==> config.mk <==
export PLATFORM = asap7
export DESIGN_NAME = fetch_sequencer_flat
export DESIGN_NICKNAME = d
export VERILOG_FILES = /design/src/rtl/fetch_pkg.sv /design/src/rtl/fetch_sequencer_if.sv /design/src/rtl/fetch_opdec.sv /design/src/rtl/fetch_sequencer.sv /design/src/flat_wrapper.sv
export SDC_FILE = /design/constraint.sdc
export NUM_CORES = 1
export LEC_CHECK = 0
export ABC_AREA = 1
export BUFFER_PORTS_ARGS = -buffer_cell BUFx2_ASAP7_75t_R
export CAP_MARGIN = 5
export CORE_AREA = 3 3 9 9.2
export CORNER = BC
export CTS_CLUSTER_SIZE = 20
export DETAILED_ROUTE_END_ITERATION = 10
export DIE_AREA = 0 0 12 12.2
export GPL_TIMING_DRIVEN = 0
export PLACE_DENSITY = 0.75
export SLEW_MARGIN = 25
export SYNTH_ARGS = -nofsm -noshare
export SYNTH_HDL_FRONTEND = slang
export SYNTH_HIERARCHICAL = 1
export SYNTH_MINIMUM_KEEP_SIZE = 0
export SYNTH_SLANG_ARGS = --single-unit
==> constraint.sdc <==
# times in ps, capacitances in fF
create_clock -name clk -period 142 [get_ports clk]
set_clock_uncertainty 15 [all_clocks]
set_input_delay 28.4 -clock clk [delete_from_list [all_inputs] [get_ports clk]]
set_output_delay 28.4 -clock clk [all_outputs]
set_load 1 [all_outputs]
==> src/rtl/fetch_pkg.sv <==
// rtl/fetch_pkg.sv - shared widths, opcodes and state encoding for the fetch sequencer
package fetch_pkg;

  localparam int W    = 10;
  localparam int OP_W = 4;

  localparam logic [3:0] OP_BEQ  = 4'hD;
  localparam logic [3:0] OP_JMP  = 4'hE;
  localparam logic [3:0] OP_HALT = 4'hF;

  typedef enum logic [1:0] {
    ST_RST   = 2'd0,
    ST_FETCH = 2'd1,
    ST_TGT   = 2'd2,
    ST_HALT  = 2'd3
  } fetch_state_e;

endpackage

==> src/rtl/fetch_sequencer_if.sv <==
// rtl/fetch_sequencer_if.sv - sequencer to fetch-unit PC control bus
interface fetch_sequencer_if #(
  parameter int W = 10
);

  logic         en;
  logic         ctrl;
  logic         cin;
  logic [W-1:0] la;
  logic [W-1:0] val1;
  logic [W-1:0] instr;
  logic         cout;

  modport master (
    output en, ctrl, cin, la, val1,
    input  instr, cout
  );

  modport slave (
    input  en, ctrl, cin, la, val1,
    output instr, cout
  );

endinterface

==> src/rtl/fetch_opdec.sv <==
// rtl/fetch_opdec.sv - combinational opcode classifier and branch offset sign-extender
module fetch_opdec #(
  parameter int W    = fetch_pkg::W,
  parameter int OP_W = fetch_pkg::OP_W
) (
  input  logic [W-1:0] instr,
  output logic         is_jmp,
  output logic         is_beq,
  output logic         is_halt,
  output logic [W-1:0] sext_off
);

  import fetch_pkg::*;

  logic [OP_W-1:0] opcode;

  // Opcode sits in the top bits; the 6-bit branch offset in the bottom bits.
  always_comb begin
    opcode   = instr[W-1 -: OP_W];
    is_jmp   = (opcode == OP_W'(OP_JMP));
    is_beq   = (opcode == OP_W'(OP_BEQ));
    is_halt  = (opcode == OP_W'(OP_HALT));
    sext_off = {{(W-6){instr[5]}}, instr[5:0]};
  end

endmodule

==> src/rtl/fetch_sequencer.sv <==
// rtl/fetch_sequencer.sv - fetch FSM steering the PC adder/mux and issuing instructions
module fetch_sequencer #(
  parameter int W    = fetch_pkg::W,
  parameter int OP_W = fetch_pkg::OP_W
) (
  input  logic                clk,
  input  logic                reset,
  fetch_sequencer_if.master   fu,
  input  logic                zflag,
  input  logic                stall,
  output logic [W-1:0]        ir,
  output logic                ir_valid,
  output logic                halted,
  output logic                wrap_err
);

  import fetch_pkg::*;

  localparam logic [1:0] S_RST   = ST_RST;
  localparam logic [1:0] S_FETCH = ST_FETCH;
  localparam logic [1:0] S_TGT   = ST_TGT;
  localparam logic [1:0] S_HALT  = ST_HALT;

  logic [1:0]   state_q,    state_d;
  logic [W-1:0] ir_q,       ir_d;
  logic         ir_valid_q, ir_valid_d;
  logic         halted_q,   halted_d;
  logic         wrap_err_q, wrap_err_d;

  logic         en_c;
  logic         ctrl_c;
  logic [W-1:0] la_c;
  logic [W-1:0] val1_c;

  logic         is_jmp;
  logic         is_beq;
  logic         is_halt;
  logic [W-1:0] sext_off;

  fetch_opdec #(
    .W    (W),
    .OP_W (OP_W)
  ) u_opdec (
    .instr    (fu.instr),
    .is_jmp   (is_jmp),
    .is_beq   (is_beq),
    .is_halt  (is_halt),
    .sext_off (sext_off)
  );

  // Next-state and PC-control decode; stall freezes everything and drops ir_valid.
  always_comb begin
    en_c       = 1'b0;
    ctrl_c     = 1'b0;
    la_c       = '0;
    val1_c     = W'(1);
    state_d    = state_q;
    ir_d       = ir_q;
    ir_valid_d = 1'b0;
    halted_d   = halted_q;
    wrap_err_d = wrap_err_q;

    case (state_q)
      S_RST: begin
        state_d = S_FETCH;
      end
      S_FETCH: begin
        if (!stall) begin
          ir_d       = fu.instr;
          ir_valid_d = 1'b1;
          if (is_halt) begin
            halted_d = 1'b1;
            state_d  = S_HALT;
          end else begin
            en_c = 1'b1;
            if (is_jmp) begin
              state_d = S_TGT;
            end else if (is_beq && zflag) begin
              val1_c = sext_off;
            end
          end
        end
      end
      S_TGT: begin
        // The word after a JMP is the absolute target, not an instruction.
        if (!stall) begin
          en_c    = 1'b1;
          ctrl_c  = 1'b1;
          la_c    = fu.instr;
          state_d = S_FETCH;
        end
      end
      S_HALT: begin
      end
      default: begin
        state_d = S_RST;
      end
    endcase

    if (en_c && !ctrl_c && fu.cout) begin
      wrap_err_d = 1'b1;
    end
  end

  // Drive the fetch-unit bus from the decoded controls.
  always_comb begin
    fu.en   = en_c;
    fu.ctrl = ctrl_c;
    fu.cin  = 1'b0;
    fu.la   = la_c;
    fu.val1 = val1_c;
  end

  // State registers with synchronous reset taking priority over stall.
  always_ff @(posedge clk) begin
    if (reset) begin
      state_q    <= S_RST;
      ir_q       <= '0;
      ir_valid_q <= 1'b0;
      halted_q   <= 1'b0;
      wrap_err_q <= 1'b0;
    end else begin
      state_q    <= state_d;
      ir_q       <= ir_d;
      ir_valid_q <= ir_valid_d;
      halted_q   <= halted_d;
      wrap_err_q <= wrap_err_d;
    end
  end

  assign ir       = ir_q;
  assign ir_valid = ir_valid_q;
  assign halted   = halted_q;
  assign wrap_err = wrap_err_q;

endmodule
==> src/flat_wrapper.sv <==
// flat-port wrapper written by rule: the top's interface ports become plain ports
module fetch_sequencer_flat import fetch_pkg::*;
#(
  parameter int W    = fetch_pkg::W,
  parameter int OP_W = fetch_pkg::OP_W
)
  (clk, reset, zflag, stall, ir, ir_valid, halted, wrap_err, fu_en, fu_ctrl, fu_cin, fu_la, fu_val1, fu_instr, fu_cout);
  fetch_sequencer_if #(.W(W)) fu_i ();
  input  logic clk;
  input  logic reset;
  input  logic zflag;
  input  logic stall;
  output logic [W-1:0] ir;
  output logic ir_valid;
  output logic halted;
  output logic wrap_err;
  output wire logic [$bits(fu_i.en)-1:0] fu_en;
  output wire logic [$bits(fu_i.ctrl)-1:0] fu_ctrl;
  output wire logic [$bits(fu_i.cin)-1:0] fu_cin;
  output wire logic [$bits(fu_i.la)-1:0] fu_la;
  output wire logic [$bits(fu_i.val1)-1:0] fu_val1;
  input wire logic [$bits(fu_i.instr)-1:0] fu_instr;
  input wire logic [$bits(fu_i.cout)-1:0] fu_cout;
  assign fu_en = fu_i.en;
  assign fu_ctrl = fu_i.ctrl;
  assign fu_cin = fu_i.cin;
  assign fu_la = fu_i.la;
  assign fu_val1 = fu_i.val1;
  assign fu_i.instr = fu_instr;
  assign fu_i.cout = fu_cout;
  fetch_sequencer #(.W(W), .OP_W(OP_W)) u_core (.clk(clk), .reset(reset), .fu(fu_i), .zflag(zflag), .stall(stall), .ir(ir), .ir_valid(ir_valid), .halted(halted), .wrap_err(wrap_err));
endmodule
==> flow_metrics.py, run 1 <==
metrics = {
    "critical_path": {
        "cp.required_ps": 99,
        "worstPathMaxFanout": 5,
        "critical_path_class": "reg -> out",
        "critPathArrivalTime_ps": 161,
        "start_kind": "flop",
        "end_kind": "primary output",
    },
    "drt": {
        "ant_nets": 0,
        "drtIter0Drc": 44,
        "dr.pass1.iters": 2,
        "via_count": 1341,
        "via_per_inst": 5.20,
        "finalWirelength_um": 487,
        "drcViolationCount": 0,
        "wl_per_cell_um": 1.89,
    },
    "synth": {
        "ys_seq_elements": 15,
        "avgSynthCellArea_um2": 0.115,
        "syn_nets": 146,
        "synth_cell_type_count": 22,
        "post-synth-top-count-cell": "INVx1",
        "async_flop_share": 0,
        "ys_top_cells_by_count": "INVx1, DFFHQNx1, AOI21x1",
        "synth_area_leaders": "DFFHQNx1, AOI21x1, OAI21x1",
        "yosys_warnings": 34,
        "yosysTopAreaCell": "DFFHQNx1",
        "syn-instance-count": 131,
        "synth_top_area_frac": 0.290,
        "synth_area_um2": 15.1,
        "synth-seq-area-share": 0.290,
        "synthFlopType": "DFFHQNx1",
    },
    "grt": {
        "grt_pass1_vias": 1344,
        "overflow": 0,
        "grt_pass1_wl_um": 698,
        "grt_max_degree": 11,
        "track_usage": 0.0381,
    },
    "cells_and_area": {
        "antenna_cells": 0,
        "multiInputGateArea_um2": 8.25,
        "seq_area_um2": 4.39,
        "layout-drive-gt1-share": 0.621,
        "final_cells": 258,
        "fillers": 172,
        "final_nets": 230,
        "syn_to_final_growth_pct": 66.6,
    },
    "run": {
        "drv_cap": 0,
    },
    "power_and_ir_drop": {
        "p_leak_nw": 18.3,
        "finalPower_uw": 501,
        "clkPwrFrac": 0.180,
        "pwr-share-seq": 0.376,
        "internal-power_uw": 337,
        "power_per_cell_area_mw_per_mm2": 20000,
        "max-vdd-ir-drop_uv": 5520,
        "switching_share": 0.327,
        "power_frac_comb": 0.444,
        "p_sw_uw": 164,
    },
    "timing": {
        "final_hold_viol_count": 0,
        "clock.fmax_mhz": 4900,
        "whs_ps": 6.28,
        "rsz0062_at_grt": "true",
        "layout_setup_ws_ps": -62.2,
        "max_slew_margin": 0.860,
        "tightest_slew_ps": 44.8,
        "slew_violations": 0,
        "setup_violations": 35,
        "timing.final.crit_share": 1.44,
        "min_period_ps": 204,
        "setup-tns-final_ps": -1396,
    },
    "floorplanning": {
        "rows": 22,
        "pin_count": 51,
        "dieArea_um2": 146,
        "start_util": 0.427,
        "die_x_um": 12,
        "die_y_um": 12.2,
        "core_area_um2": 35.3,
    },
    "clock_network": {
        "clk_pin_slew_worst_paths_ps": 20,
        "clock_latency_ps": 32,
        "max-clock-path-buffers": 2,
        "cts_made_buffers": 3,
        "cts.sinks": 15,
        "cts-root-buf": "BUFx2",
        "htree_num_levels": 1,
        "cts_tree": "done",
    },
    "place": {
        "place_inst": 223,
        "dp_hpwl_um": 366,
        "io_buffers": 48,
        "gp_congestion": 0.480,
        "dp_slack_ps": -38.9,
    },
    "min_path": {
        "hold_class": "in -> reg",
    },
    "run_status": {
        "violations": "setup timing",
        "status": "finished, violations left",
    },
}
critical path, cell delays in order, from the launching register on:
cell,delay [ps]
DFFHQNx2,48
INVx3,13
AND3x4,25
BUFx6f,16
AND2x4,14
BUFx6f,11
kinds of logic after synthesis:
| group | synth area share |
|---|---|
| buffers and inverters | 0.206 |
| and+or+nand+nor | 0.283 |
| AOI/OAI and AO/OA | 0.209 |
| DFF | 0.290 |
| adders and majority gates | 0.00871 |
| other | 0.00290 |
final timing paths:
path | start | endpoint | slack (ps) | cells after the start
worst max-delay path | u_core/state_q[1]$_SDFFE_PP0P_ | fu_la[9] | -62 | 5
worst min-delay path | fu_instr[1] | u_core/ir[1]$_SDFFE_PP0P_ | 6 | 4
worst max register to register | u_core/state_q[1]$_SDFFE_PP0P_ | u_core/ir[6]$_SDFFE_PP0P_ | -10 | 6
worst min register to register | u_core/halted$_SDFFE_PP0P_ | u_core/halted$_SDFFE_PP0P_ | 31 | 2
placed cells by master, fill, tap and decap left out, types with 2 or more instances in the layout:
cell type / count
BUFx2: 51
BUFx3: 30
INVx1: 26
BUFx6f: 16
DFFHQNx1: 14
AOI21x1: 13
AND2x4: 10
OAI21x1: 10
AND4x2: 9
NOR2x1: 6
NAND2x1: 6
BUFx12f: 4
INVx3: 2
AND2x2: 2
AO21x1: 2
OAI22x1: 2
INVx2: 2
metrics by stage:
step | cell area, um^2 | util
2_1_floorplan | 15.5 | -
3_3_place_gp | 20.3 | 0.574
3_5_place_dp | 20.3 | 0.574
4_1_cts | 23.4 | 0.662
5_1_grt | 25.1 | 0.711
6_report | 25.1 | 0.711
layout make-up:
type                            count  share of cell area
Multi-Input combinational cell     67               0.329
Timing Repair Buffer               79               0.292
Sequential cell                    15               0.175
Buffer                             18              0.0843
Inverter                           30              0.0558
Tap cell                           44              0.0511
Clock buffer                        4              0.0116
Tie cell                            1             0.00174
metal layers:
metal  up-vias  part of all wire  routed length [um]  track usage
M1         559                 -                   -            -
M2         662              0.30                 147       0.0619
M3          87              0.47                 228       0.0742
M4          33              0.12                  60       0.0247
M5           0              0.10                  51       0.0277
M6           0                 0                   0            0
M7           -                 0                   0            0
timing repair:
action,4_1_cts,5_1_grt
cloned,3,0
hold buffers,13,1
hold endpoints to repair,13,1
endpoints found under the setup margin,33,45
gates resized for setup,40,15
pin swaps,2,7
setup buffers,5,9
power by group through the flow:
| stage | combinational [mW] | sequential, mW | clock (mW) |
|---|---|---|---|
| 2_1_floorplan | 0.117 | 0.195 | 0 |
| 3_3_place_gp | 0.159 | 0.195 | 0 |
| 3_5_place_dp | 0.161 | 0.196 | 0 |
| 4_1_cts | 0.196 | 0.188 | 0.0916 |
| 5_1_grt | 0.232 | 0.189 | 0.0965 |
| 6_report | 0.222 | 0.189 | 0.0901 |
registers in the layout (all words and copies together) (netlist names):
| register | cells |
|---|---|
| u_core/ir | 10 |
| u_core/state_q | 2 |
| u_core/halted | 1 |
| u_core/ir_valid | 1 |
| u_core/wrap_err | 1 |
(Power assumes the default switching activity.)
==> inputs of run 2 (changes only) <==
Settings changed: BUFFER_PORTS_ARGS -buffer_cell BUFx2_ASAP7_75t_R to unset, CORE_AREA 3 3 9 9.2 to 3 3 8.9 9.1, DIE_AREA 0 0 12 12.2 to 0 0 11.9 12.1, DONT_BUFFER_PORTS set to 1, PLACE_DENSITY 0.75 to unset, REMOVE_ABC_BUFFERS set to 1.
==> run 2 against run 1 <==
The run still ends with setup timing unresolved. Die area down 1.6%. Fmax up 9.8%. Critical path type unchanged. First-iteration DRC count down 89%. Non-clock buffer count down 56. Combinational power down 25%.
==> flow_metrics.py, run 2 (synthesis results as in run 1) <==
metrics = {
    "cells_and_area": {
        "final_cell_mix": "BUFx2, INVx1, BUFx3, AOI21x1, DFFHQNx1",
        "fillers": 181,
        "seq_area_um2": 4.40,
        "largest_reg_flops": 10,
        "final_common_cell": "BUFx2",
        "antenna_cells": 0,
        "multiInputGateArea_um2": 8.68,
        "syn_to_final_growth_pct": 29.1,
        "fin_area_um2": 19.4,
        "layout-drive-gt1-share": 0.497,
        "final_nets": 177,
    },
    "drt": {
        "ant_nets": 0,
        "via_count": 1102,
        "wl_per_cell_um": 2.13,
        "wl_m3_um": 195,
        "dr.pass1.iters": 2,
        "drtIter0Drc": 5,
        "wl_m2_um": 128,
        "finalWirelength_um": 433,
        "drcViolationCount": 0,
        "wl_m4_um": 69,
        "via_per_inst": 5.43,
    },
    "clock_network": {
        "clock_latency_ps": 31,
        "cts_made_buffers": 3,
        "clk_pin_slew_worst_paths_ps": 20,
        "cts_tree": "done",
        "htree_num_levels": 1,
        "cts.sinks": 15,
        "max-clock-path-buffers": 2,
        "cts-root-buf": "BUFx2",
    },
    "timing": {
        "rsz0062_at_grt": "true",
        "layout_setup_ws_ps": -44.0,
        "slew_violations": 0,
        "whs_ps": 1.79,
        "max_slew_margin": 0.634,
        "setup_violations": 34,
        "timing.final.crit_share": 1.31,
        "setup-tns-final_ps": -1179,
        "final_hold_viol_count": 0,
        "min_period_ps": 186,
        "tightest_slew_ps": 117,
        "clock.fmax_mhz": 5380,
    },
    "power_and_ir_drop": {
        "clkPwrFrac": 0.201,
        "pwr-share-seq": 0.425,
        "switching_share": 0.335,
        "p_leak_nw": 11.6,
        "power_per_cell_area_mw_per_mm2": 23000,
        "p_sw_uw": 149,
        "power_frac_comb": 0.374,
        "max-vdd-ir-drop_uv": 11500,
        "internal-power_uw": 297,
    },
    "grt": {
        "overflow": 0,
        "grt_pass1_wl_um": 629,
        "track_usage": 0.0361,
        "grt_max_degree": 12,
        "grt_pass1_vias": 1115,
    },
    "floorplanning": {
        "dieArea_um2": 144,
        "die_y_um": 12.1,
        "rows": 21,
        "core_area_um2": 33.1,
        "start_util": 0.455,
        "die_x_um": 11.9,
        "pin_count": 51,
    },
    "critical_path": {
        "crit_chain": "INVx4 -> AND3x4 -> AND2x2",
        "critPathArrivalTime_ps": 143,
        "cp.required_ps": 99,
        "worstPathMaxFanout": 7,
        "critPathMaxStageDelay_ps": 50,
        "end_kind": "primary output",
        "cp_slowest_cell": "DFFHQNx2",
        "critPathLaunch": "u_core/state_q[1]$_SDFFE_PP0P_",
        "start_kind": "flop",
        "critical_path_class": "reg -> out",
        "r2r_start": "u_core/state_q[0]$_SDFFE_PP0P_",
    },
    "place": {
        "dpl-instance-area_um2": 14.6,
        "gp_congestion": 0.466,
        "io_buffers": 0,
        "dp_hpwl_um": 309,
    },
    "run": {
        "drv_cap": 0,
    },
    "min_path": {
        "hold_class": "in -> reg",
        "min_from": "stall",
    },
    "run_status": {
        "status": "finished, violations left",
        "violations": "setup timing",
    },
}
[run 2: cell types whose count changed in the layout (fill, tap and decap cells not counted), sizes merged]
cell	before	now
AND3	1	2
NOR3	1	3
BUF	101	45
[run 2: final cells by class]
| cell class | count | area share |
|---|---|---|
| clock buffers | 4 | 0.0150 |
| inverters | 30 | 0.0727 |
| multi-input cells | 70 | 0.446 |
| flip-flops and latches | 15 | 0.226 |
| well taps | 42 | 0.0630 |
| tie cells | 1 | 0.00225 |
| repair buffers | 41 | 0.175 |
[run 2: worst max-delay path: cells and delay by family (launching register included)]
family	cells	cell delay, ps
and+or+nand+nor	2	44
buffers and inverters	1	15
DFF	1	50
[run 2: worst paths after layout]
check	to	slack (ps)	cells past startpoint
worst max-delay path	fu_la[3]	-44	3
worst min-delay path	u_core/ir[8]$_SDFFE_PP0P_	2	3
worst max register to register	u_core/ir[6]$_SDFFE_PP0P_	-27	7
worst min register to register	u_core/wrap_err$_SDFFE_PP0P_	22	1
[run 2: metal layers]
layer | global-route usage | share of wire | up-vias
M1 | - | - | 457
M2 | 0.0570 | 0.30 | 556
M3 | 0.0714 | 0.45 | 60
M4 | 0.0316 | 0.16 | 29
M5 | 0.0180 | 0.090 | 0
M6 | 0 | 0 | 0
M7 | 0 | 0 | -
[run 2: power by group through the flow]
| stage | clock, mW | combinational [mW] | sequential (mW) |
|---|---|---|---|
| 4_1_cts | 0.0919 | 0.167 | 0.190 |
| 5_1_grt | 0.0976 | 0.176 | 0.190 |
| 3_5_place_dp | 0 | 0.0969 | 0.199 |
| 3_3_place_gp | 0 | 0.0957 | 0.199 |
| 6_report | 0.0896 | 0.167 | 0.190 |
| 2_1_floorplan | 0 | 0.0864 | 0.199 |
[run 2: per-stage QoR]
| step | power [mW] | utilization | std cells | worst slack [ps] |
|---|---|---|---|---|
| after global routing | 0.463 | 0.588 | 203 | -50.1 |
| after detailed placement | 0.296 | 0.441 | 155 | -66.5 |
| final | 0.446 | 0.588 | 203 | -44.0 |
| after CTS | 0.448 | 0.584 | 202 | -45.0 |
| after floorplan | 0.285 | - | 113 | -53.0 |
| after global placement | 0.295 | 0.441 | 155 | -64.9 |
[run 2: timing repair]
item	in CTS	in global routing
hold endpoints to repair	14	0
hold buffers	25	0
resized for setup	11	1
endpoints found under the setup margin	37	36
gates cloned	3	0
setup buffers	15	1
pin swaps	6	11
==> inputs of run 3 (changes only) <==
Settings changed: CORE_AREA 3 3 8.9 9.1 to 3 3 8.7 8.9, DIE_AREA 0 0 11.9 12.1 to 0 0 11.7 11.9, SYNTH_HIERARCHICAL 1 to unset, SYNTH_MINIMUM_KEEP_SIZE 0 to unset.
==> run 3 against run 2 <==
The flow still finishes with violations (setup timing). Power down 19%. Worst hold slack worse by 1.3 ps. Clock-buffer cell count did not move. Non-clock buffer count shrank 11. First-iteration DRC count rose by 80%. Cell area down 8.8%. Combinational power shrank 43%. Critical endpoint is now fu_val1[1]. Largest power group unchanged.
==> flow_metrics.py, run 3 <==
metrics = {
    "min_path": {
        "min_from": "fu_instr[2]",
        "hold_depth": 3,
        "min_to": "u_core.ir[2]$_SDFFE_PP0P_",
        "hold_class": "in -> reg",
    },
    "clock_network": {
        "htree_num_levels": 1,
        "cts-root-buf": "BUFx2",
        "cts.sinks": 15,
        "cts_tree": "done",
        "cts_made_buffers": 3,
        "max-clock-path-buffers": 2,
        "clk_pin_slew_worst_paths_ps": 20,
        "clock_latency_ps": 32,
    },
    "place": {
        "dp_hpwl_um": 287,
        "gp_congestion": 0.463,
        "io_buffers": 0,
    },
    "synth": {
        "synthAdderAreaFrac": 0,
        "async_flop_share": 0,
        "yosysTopAreaCell": "DFFHQNx1",
        "synth-seq-area-share": 0.315,
        "synth_compound_area_frac": 0.172,
        "yosys_warnings": 1,
        "synth_area_um2": 13.9,
        "yosys.area_share.simple": 0.342,
        "ys_top_cells_by_count": "INVx1, NOR2x1, DFFHQNx1",
        "synth_cell_type_count": 21,
        "avgSynthCellArea_um2": 0.121,
        "synth_top_area_frac": 0.315,
        "post-synth-top-count-cell": "INVx1",
        "synth_comb_area_leader": "simple AND/OR/NAND/NOR gates",
        "synthFlopType": "DFFHQNx1",
        "synth_area_leaders": "DFFHQNx1, NOR2x1, AOI211x1",
        "syn-instance-count": 115,
        "synthXorXnorAreaFrac": 0,
        "ys_seq_elements": 15,
    },
    "timing": {
        "min_period_ps": 192,
        "final_hold_viol_count": 0,
        "layout_setup_ws_ps": -50.2,
        "setup-tns-final_ps": -1128,
        "timing.final.crit_share": 1.35,
        "clock.fmax_mhz": 5200,
        "setup_violations": 35,
        "whs_ps": 0.461,
        "tightest_slew_ps": 75.3,
        "max_slew_margin": 0.765,
        "rsz0062_at_grt": "true",
        "slew_violations": 0,
    },
    "grt": {
        "grt-busiest-layer": "M3",
        "grt_pass1_wl_um": 572,
        "m2_usage": 0.0517,
        "grt_max_degree": 16,
        "track_usage": 0.0340,
        "grt_pass1_vias": 1044,
        "use_m3": 0.0641,
        "overflow": 0,
        "grt_use_m4": 0.0255,
    },
    "critical_path": {
        "critPathLaunch": "u_core.state_q[1]$_SDFFE_PP0P_",
        "r2r_end": "u_core.ir[8]$_SDFFE_PP0P_",
        "critPathMaxStageDelay_ps": 46,
        "critical_path_class": "reg -> out",
        "cp.required_ps": 99,
        "r2r_slack_ps": -15,
        "r2r_start": "u_core.state_q[1]$_SDFFE_PP0P_",
        "crit_chain": "INVx3 -> NOR3x2 -> NAND2x2 -> BUFx6f -> NOR3x1",
        "worstPathMaxFanout": 3,
        "end_kind": "primary output",
        "rr_worst_depth": 6,
        "start_kind": "flop",
        "cp_slowest_cell": "DFFHQNx1",
        "critPathArrivalTime_ps": 149,
    },
    "power_and_ir_drop": {
        "clkPwrFrac": 0.248,
        "power_frac_comb": 0.262,
        "pwr-share-seq": 0.490,
        "power_per_cell_area_mw_per_mm2": 20500,
        "p_leak_nw": 9.71,
        "max-vdd-ir-drop_uv": 9090,
        "p_sw_uw": 113,
        "switching_share": 0.311,
        "finalPower_uw": 363,
        "internal-power_uw": 250,
    },
    "drt": {
        "ant_nets": 0,
        "drcViolationCount": 0,
        "via_per_inst": 5.56,
        "wl_m2_um": 112,
        "drtIter0Drc": 9,
        "via_count": 1007,
        "finalWirelength_um": 386,
        "wl_per_cell_um": 2.13,
        "wl_m3_um": 167,
        "dr.pass1.iters": 2,
        "wl_m4_um": 50,
    },
    "cells_and_area": {
        "antenna_cells": 0,
        "final_cell_mix": "BUFx2, INVx1, NOR2x1, DFFHQNx1, AND2x2",
        "final_nets": 157,
        "fillers": 179,
        "layout-drive-gt1-share": 0.433,
        "syn_to_final_growth_pct": 27.7,
        "final_common_cell": "BUFx2",
        "largest_reg_flops": 10,
    },
    "floorplanning": {
        "die_y_um": 11.9,
        "rows": 20,
        "die_x_um": 11.7,
        "pin_count": 51,
        "start_util": 0.453,
        "core_area_um2": 30.6,
        "dieArea_um2": 139,
    },
    "run": {
        "drv_cap": 0,
    },
    "run_status": {
        "status": "finished, violations left",
        "violations": "setup timing",
    },
}
[run 3: changes by cell type after synthesis, moves of 4 or more]
cell      change
AND4x2        -9
AOI211x1      +7
AOI21x1       -9
BUFx2         -4
BUFx6f        -5
NOR2x1        +9
NOR3x1        +4
OAI21x1       -9
[run 3: layout make-up]
cell class | count | area, um^2 | area share
repair buffers | 30 | 2.58 | 0.146
well taps | 40 | 1.17 | 0.0658
multi-input cells | 65 | 8.05 | 0.454
flip-flops and latches | 15 | 4.39 | 0.248
inverters | 26 | 1.21 | 0.0683
clock buffers | 4 | 0.292 | 0.0164
tie cells | 1 | 0.0437 | 0.00247
[run 3: kinds of logic (layout without fill, tap and decap cells)]
family                 count (synthesis)  after routing
buffers and inverters                 36             60
other                                  1              1
AND/OR/NAND/NOR                       45             47
AO/OA/AOI/OAI                         18             18
flip-flops                            15             15
[run 3: power groups by stage]
stage / sequential [mW] / clock (mW) / combinational, mW
3_3_place_gp: 0.184 / 0 / 0.0572
2_1_floorplan: 0.184 / 0 / 0.0517
6_report: 0.178 / 0.0900 / 0.0952
5_1_grt: 0.178 / 0.0960 / 0.101
3_5_place_dp: 0.184 / 0 / 0.0575
4_1_cts: 0.178 / 0.0927 / 0.0909
[run 3: what timing repair did]
item,4_1_cts,5_1_grt
resized for setup,9,7
pin swaps,5,2
setup buffers,8,4
hold buffers,20,1
cloned,2,0
hold endpoints to repair,15,5
setup endpoints to repair,36,35
[run 3: metal layers]
| metal | vias up | part of all wire |
|---|---|---|
| M5 | 0 | 0.15 |
| M3 | 64 | 0.43 |
| M7 | - | 0 |
| M1 | 391 | - |
| M4 | 37 | 0.13 |
| M6 | 0 | 0 |
| M2 | 515 | 0.29 |
[run 3: worst max-delay path, delay by kind of cell, from the launching register on]
family                 cells  cell delay (ps)
DFF                        1               46
buffers and inverters      2               29
and+or+nand+nor            3               41
[run 3: worst max-delay path by stage]
stage,to,slack (ps),cells past startpoint
6_report,fu_val1[1],-50,5
5_1_grt,fu_val1[3],-58,5
4_1_cts,fu_val1[4],-51,5
3_5_place_dp,fu_val1[0],-73,4
3_3_place_gp,fu_val1[0],-72,4
2_1_floorplan,fu_val1[0],-57,4
[run 3: stage by stage]
stage | area [um^2] | util | instances | setup slack [ps]
after floorplan | 12.8 | - | 105 | -57.1
after global placement | 13.9 | 0.455 | 145 | -72.1
after detailed placement | 13.9 | 0.455 | 145 | -73.3
after CTS | 17.1 | 0.559 | 178 | -51.3
after global routing | 17.7 | 0.579 | 181 | -57.8
final | 17.7 | 0.579 | 181 | -50.2
